## src/rtl/dsp_mac_engine.sv

```systemverilog
// Three-stage multiply-accumulate slice: operand register, pre-adder and multiplier,
// then post-adder with saturation and pattern detect. Width and signedness are set by parameters.
module dsp_mac_engine #(
    parameter int             A_W     = 18,
    parameter int             B_W     = 18,
    parameter int             P_W     = 48,
    parameter bit             SIGNED  = 1'b1,
    parameter bit             SAT_EN  = 1'b1,
    parameter logic [P_W-1:0] PATTERN = '0,
    parameter logic [P_W-1:0] MASK    = '0
) (
    input  logic                 clk,
    input  logic                 rstn,
    input  logic                 ce,
    input  logic                 in_valid,
    input  logic [A_W-1:0]       a,
    input  logic [B_W-1:0]       b,
    input  logic [B_W-1:0]       d,
    input  logic [P_W-1:0]       c,
    input  logic [P_W-1:0]       pcin,
    input  logic                 preadd_en,
    input  logic                 preadd_sub,
    input  logic [1:0]           zsel,
    input  logic                 post_sub,
    input  logic                 carryin,
    output logic [A_W+B_W:0]     m,
    output logic [P_W-1:0]       p,
    output logic [P_W-1:0]       pcout,
    output logic                 out_valid,
    output logic                 overflow,
    output logic                 pattern_det
);
    localparam int M_W = A_W + B_W + 1;

    function automatic logic [B_W:0] ext_b(input logic [B_W-1:0] v);
        return {(SIGNED ? v[B_W-1] : 1'b0), v};
    endfunction

    function automatic logic [B_W:0] pre_add(input logic [B_W-1:0] dv, input logic [B_W-1:0] bv,
                                             input logic sub);
        return sub ? (ext_b(dv) - ext_b(bv)) : (ext_b(dv) + ext_b(bv));
    endfunction

    // Both operands are extended to the full product width, so the low M_W bits
    // of a plain multiply are the correct result in either signedness.
    function automatic logic [M_W-1:0] mul(input logic [A_W-1:0] av, input logic [B_W:0] bv);
        logic [M_W-1:0] ax;
        logic [M_W-1:0] bx;
        ax = {{(M_W-A_W){(SIGNED ? av[A_W-1] : 1'b0)}}, av};
        bx = {{(M_W-B_W-1){(SIGNED ? bv[B_W] : 1'b0)}}, bv};
        return ax * bx;
    endfunction

    function automatic logic [P_W:0] post_add(input logic [P_W-1:0] z, input logic [M_W-1:0] mv,
                                              input logic sub, input logic cin);
        logic [P_W:0] zx;
        logic [P_W:0] mx;
        logic [P_W:0] cx;
        zx = {(SIGNED ? z[P_W-1] : 1'b0), z};
        mx = {{(P_W+1-M_W){(SIGNED ? mv[M_W-1] : 1'b0)}}, mv};
        cx = {{P_W{1'b0}}, cin};
        return sub ? (zx - mx - cx) : (zx + mx + cx);
    endfunction

    // Returns {overflow, value}; the value is clamped only when SAT_EN is set.
    function automatic logic [P_W:0] saturate(input logic [P_W:0] r, input logic sub);
        logic           ovf;
        logic [P_W-1:0] clamp;
        if (SIGNED) begin
            ovf   = r[P_W] ^ r[P_W-1];
            clamp = r[P_W] ? {1'b1, {(P_W-1){1'b0}}} : {1'b0, {(P_W-1){1'b1}}};
        end else begin
            ovf   = r[P_W];
            clamp = sub ? '0 : '1;
        end
        return {ovf, ((ovf && SAT_EN) ? clamp : r[P_W-1:0])};
    endfunction

    logic [A_W-1:0] a_p1;
    logic [B_W-1:0] b_p1, d_p1;
    logic [P_W-1:0] c_p1;
    logic           preadd_en_p1, preadd_sub_p1, post_sub_p1, carryin_p1, vld_p1;
    logic [1:0]     zsel_p1;

    logic [M_W-1:0] m_p2;
    logic [P_W-1:0] c_p2;
    logic           post_sub_p2, carryin_p2, vld_p2;
    logic [1:0]     zsel_p2;

    logic [P_W-1:0] p_p3;
    logic           ovf_p3, pat_p3, vld_p3;

    logic [B_W:0]   mb_p1;
    logic [M_W-1:0] prod_p1;
    logic [P_W-1:0] z_p2;
    logic [P_W:0]   sat_p2;
    logic           pat_hit_p2;

    always_comb begin
        mb_p1   = preadd_en_p1 ? pre_add(d_p1, b_p1, preadd_sub_p1) : ext_b(b_p1);
        prod_p1 = mul(a_p1, mb_p1);
        z_p2    = '0;
        case (zsel_p2)
            2'd1:    z_p2 = pcin;
            2'd2:    z_p2 = p_p3;
            2'd3:    z_p2 = c_p2;
            default: z_p2 = '0;
        endcase
        sat_p2     = saturate(post_add(z_p2, m_p2, post_sub_p2, carryin_p2), post_sub_p2);
        pat_hit_p2 = (((sat_p2[P_W-1:0] ^ PATTERN) & ~MASK) == '0);
    end

    // Stage 1: operand and control capture
    always_ff @(posedge clk or negedge rstn) begin
        if (!rstn) begin
            a_p1 <= '0; b_p1 <= '0; d_p1 <= '0; c_p1 <= '0;
            preadd_en_p1 <= 1'b0; preadd_sub_p1 <= 1'b0; zsel_p1 <= '0;
            post_sub_p1 <= 1'b0; carryin_p1 <= 1'b0; vld_p1 <= 1'b0;
        end else if (ce) begin
            a_p1 <= a; b_p1 <= b; d_p1 <= d; c_p1 <= c;
            preadd_en_p1 <= preadd_en; preadd_sub_p1 <= preadd_sub; zsel_p1 <= zsel;
            post_sub_p1 <= post_sub; carryin_p1 <= carryin; vld_p1 <= in_valid;
        end
    end

    // Stage 2: pre-adder and product
    always_ff @(posedge clk or negedge rstn) begin
        if (!rstn) begin
            m_p2 <= '0; c_p2 <= '0; zsel_p2 <= '0;
            post_sub_p2 <= 1'b0; carryin_p2 <= 1'b0; vld_p2 <= 1'b0;
        end else if (ce) begin
            m_p2 <= prod_p1; c_p2 <= c_p1; zsel_p2 <= zsel_p1;
            post_sub_p2 <= post_sub_p1; carryin_p2 <= carryin_p1; vld_p2 <= vld_p1;
        end
    end

    // Stage 3: post-adder; bubbles leave the accumulator untouched
    always_ff @(posedge clk or negedge rstn) begin
        if (!rstn) begin
            p_p3 <= '0; ovf_p3 <= 1'b0; pat_p3 <= 1'b0; vld_p3 <= 1'b0;
        end else if (ce) begin
            vld_p3 <= vld_p2;
            if (vld_p2) begin
                p_p3   <= sat_p2[P_W-1:0];
                ovf_p3 <= sat_p2[P_W];
                pat_p3 <= pat_hit_p2;
            end
        end
    end

    assign m           = m_p2;
    assign p           = p_p3;
    assign pcout       = p_p3;
    assign out_valid   = vld_p3;
    assign overflow    = ovf_p3;
    assign pattern_det = pat_p3;
endmodule

```

## config.mk

```make
export PLATFORM = asap7
export DESIGN_NAME = dsp_mac_engine
export DESIGN_NICKNAME = d
export VERILOG_FILES = /design/src/rtl/dsp_mac_engine.sv
export SDC_FILE = /design/constraint.sdc
export NUM_CORES = 2
export LEC_CHECK = 0
export BUFFER_PORTS_ARGS = -buffer_cell BUFx2_ASAP7_75t_R
export CAP_MARGIN = 20
export CORE_UTILIZATION = 55
export CORNER = TC
export CTS_CLUSTER_SIZE = 28
export DETAILED_ROUTE_END_ITERATION = 8
export PLACE_DENSITY = 0.76
export SLEW_MARGIN = 20
export SYNTH_ARGS = -nofsm -noshare
export SYNTH_HDL_FRONTEND = slang
export SYNTH_SLANG_ARGS = --single-unit
```

## constraint.sdc

```tcl
# times in ps, capacitances in fF
create_clock -name clk -period 1630 [get_ports clk]
set_input_delay 163 -clock clk [delete_from_list [all_inputs] [get_ports clk]]
set_output_delay 163 -clock clk [all_outputs]
set_load 2 [all_outputs]
```

==> impl_metrics.env <==
export IMPL_floorplan_io_pins=296
export IMPL_final_nets=4924
export IMPL_layout_commonest_cell="INVx1_ASAP7_75t_R"
export IMPL_fp_row_count=109
export IMPL_cp_common_cell="MAJx2_ASAP7_75t_R"
export IMPL_finalClockSkew_ps=10.3
export IMPL_ys_async_sr_fraction_pct=100
export IMPL_seq_area_frac_synth_pct=19.5
export IMPL_via_count=35736
export IMPL_outcome="completed"
export IMPL_timing_final_crit_period_ps=1587
export IMPL_timing_max_transition_violations_final=0
export IMPL_synth_seq_cells=250
export IMPL_regToRegEndpoint="m[35]"
export IMPL_drt_drc_violations_left=0
export IMPL_grt_max_degree=165
export IMPL_route_final_wire_length_um=11700
export IMPL_yosys_cell_types_count=57
export IMPL_finalHoldViolations=0
export IMPL_number_of_global_route_vias_before_repair=32258
export IMPL_die_area_um2=1010
export IMPL_gr_total_overflow=0
export IMPL_die_h_um=31.7
export IMPL_synthToLayoutAreaGrowth_pct=7.12
export IMPL_max_slew_worst_pin_slew_ps=294
export IMPL_max_stage_delay_ps=111
export IMPL_critical_path_end_type="register"
export IMPL_syn_instance_count=4074
export IMPL_finalSetupViolCount=0
export IMPL_portion_of_the_clock_cycle_consumed_by_the_worst_path_in_the_final_layout_pct=97.3
export IMPL_hold_path_cell_count=2
export IMPL_wire_per_inst_um=2.46
export IMPL_cts_tree="done"
export IMPL_instances_no_fill=4731
export IMPL_synth_ff_type="DFFASRHQNx1_ASAP7_75t_R"
export IMPL_timing_hold_worst_endpoint="carryin_p2"
export IMPL_multi_input_area_um2=339
export IMPL_gp_routability_congestion=0.639
export IMPL_crit_path_top_delay_cell="FAx1_ASAP7_75t_R"
export IMPL_numCtsBuffers=17
export IMPL_drt_iter0_drc=1096
export IMPL_most_common_layout_cells="685 x INVx1_ASAP7_75t_R, 405 x NOR2x1_ASAP7_75t_R, 317 x FAx1_ASAP7_75t_R, 302 x AO21x1_ASAP7_75t_R, 295 x BUFx2_ASAP7_75t_R"
export IMPL_critical_path_reg2reg_startpoint="preadd_sub_p1"
export IMPL_hold_start="carryin_p1"
export IMPL_max_slew_margin_pct=8.07
export IMPL_area_sequential_um2=94.8
export IMPL_critPathRequiredTime_ps=1699
export IMPL_core_area_um2=872
export IMPL_timing_critical_path_buf_inv=5
export IMPL_clk_transition_reported_paths_ps=17
export IMPL_root_buffer="BUFx8_ASAP7_75t_R"
export IMPL_die_width_um=31.7
export IMPL_initial_core_util_pct=55.6
export IMPL_mappedNetlistArea_um2=485
export IMPL_clock_sinks=250
export IMPL_ctsHtreeMaxLevel=1
export IMPL_drt_first_pass_iters=4
export IMPL_hpwl_detailed_um=9440
export IMPL_number_of_max_cap_violations=0
export IMPL_fin_util_pct=59.6
export IMPL_vias_per_cell=7.55
export IMPL_setup_worst_path_class="register to register"
export IMPL_highest_net_fanout_along_the_worst_path=9
export IMPL_reg2regPathDepth=42
export IMPL_number_of_nets_still_failing_antenna_checks_after_routing=0
export IMPL_clk_insertion_delay_late_ps=93
export IMPL_yosysWarningCount=1
export IMPL_io_buffers=295
export IMPL_nFillCells=4816
export IMPL_globalRouteTotalUtil_pct=13.8
export IMPL_ratio_of_cells_with_drive_above_1_in_the_final_layout_pct=35.4
export IMPL_tightest_hold_check_type="register to register"
export IMPL_post_synth_cell_area_avg_um2=0.119
export IMPL_max_clock_path_buffers=3
export IMPL_timing_critical_path_max_delay_family="adder cells"
export IMPL_critPathArrivalTime_ps=1656
export IMPL_max_freq_mhz=630
export IMPL_cts_hold_buf=0
export IMPL_startpoint_type="register"
export IMPL_r2r_setup_slk_ps=43
export IMPL_grt_first_pass_wirelength_um=17700
export IMPL_num_antenna_cells=0
export IMPL_dpl_cell_count=4669
[timing repair]
action,4_1_cts,5_1_grt
pin swaps,1,15
endpoints found under the setup margin,3,3
resized for setup,0,2
setup buffers,3,26
[through the flow]
| step | worst slack, ps | hold slack (ps) | setup TNS (ps) | instance area [um2] |
|---|---|---|---|---|
| after floorplan | 101 | 58.5 | 0 | 496 |
| after global placement | -6.38 | 62.5 | -6.38 | 509 |
| after detailed placement | -20.6 | 62.5 | -42.6 | 510 |
| after CTS | 6.49 | 61.2 | 0 | 517 |
| after global routing | -8.32 | 64.0 | -8.65 | 520 |
| final | 43.4 | 62.1 | 0 | 520 |
[cell usage after synthesis (all sizes together) (22+ instances only)]
library cell / n / share of area [%]
INV: 689 / 6.2
AO21: 306 / 5.5
AND3: 81 / 1.5
OR2: 180 / 3.2
OAI21: 44 / 1.1
BUF: 281 / 4.5
OR3: 86 / 1.6
FA: 317 / 13
AOI21: 80 / 1.9
MAJ: 98 / 2.7
OA21: 181 / 3.8
OA211: 99 / 2.4
OR4: 22 / 0.46
NOR2: 405 / 7.3
XOR2: 96 / 3.2
AND4: 26 / 0.55
NAND2: 224 / 4.1
XNOR2: 261 / 8.6
AND2: 192 / 3.5
DFFASRHQN: 250 / 20
[registers in the layout (all words and copies together), names as in the netlist, 2 cells and up]
name     flops
c_p1        48
d_p1        18
zsel_p1      2
a_p1        18
m           37
zsel_p2      2
c_p2        48
b_p1        18
p           48
[cells by family after synthesis]
family / synth area share, %
and+or+nand+nor: 23.3
buffers and inverters: 10.7
AOI/OAI and AO/OA: 18.6
adders and majority gates: 16.0
xor gates and xnor gates: 11.8
DFF: 19.5
other: 0.00901
[routing by layer]
layer  vias up  GRT usage (%)  wire length [um]
M7           -              0                 0
M6           0              0                 2
M5           2           2.41               343
M4         275           3.56              1500
M3        2684           30.1              6100
M2       20125           30.9              3710
M1       12650              -                 -
[worst reg2reg max path: cells and delay by family, from the launching register on]
family / cells / stage delay, ps
flip-flops: 1 / 77
AO/OA/AOI/OAI: 15 / 449
XOR/XNOR: 3 / 93
adder cells (fa/ha/maj): 13 / 584
AND/OR/NAND/NOR: 6 / 253
buffers and inverters: 5 / 110
[area by class of cell]
type                       count  share of cell area, %
multi-input combinational   2853                   65.2
sequential                   250                   18.2
tie                          250                   2.10
timing repair buffer         386                   5.85
clock inverter                 9                  0.230
clock buffer                  21                   1.09
tap                          273                   1.53
inverter                     689                   5.82
[how the worst max path moves through the flow]
stage	start	end	slack [ps]	depth (start not counted)
2_1_floorplan	b_p1[0]	m[35]	101	46
3_3_place_gp	preadd_sub_p1	m[36]	-6	43
3_5_place_dp	preadd_sub_p1	m[36]	-21	43
4_1_cts	preadd_sub_p1	m[35]	6	43
5_1_grt	preadd_sub_p1	m[35]	-8	42
6_report	preadd_sub_p1	m[35]	43	42
Power is not shown: default switching activity piles up to over one toggle a cycle in this logic, so the estimate is an artifact.
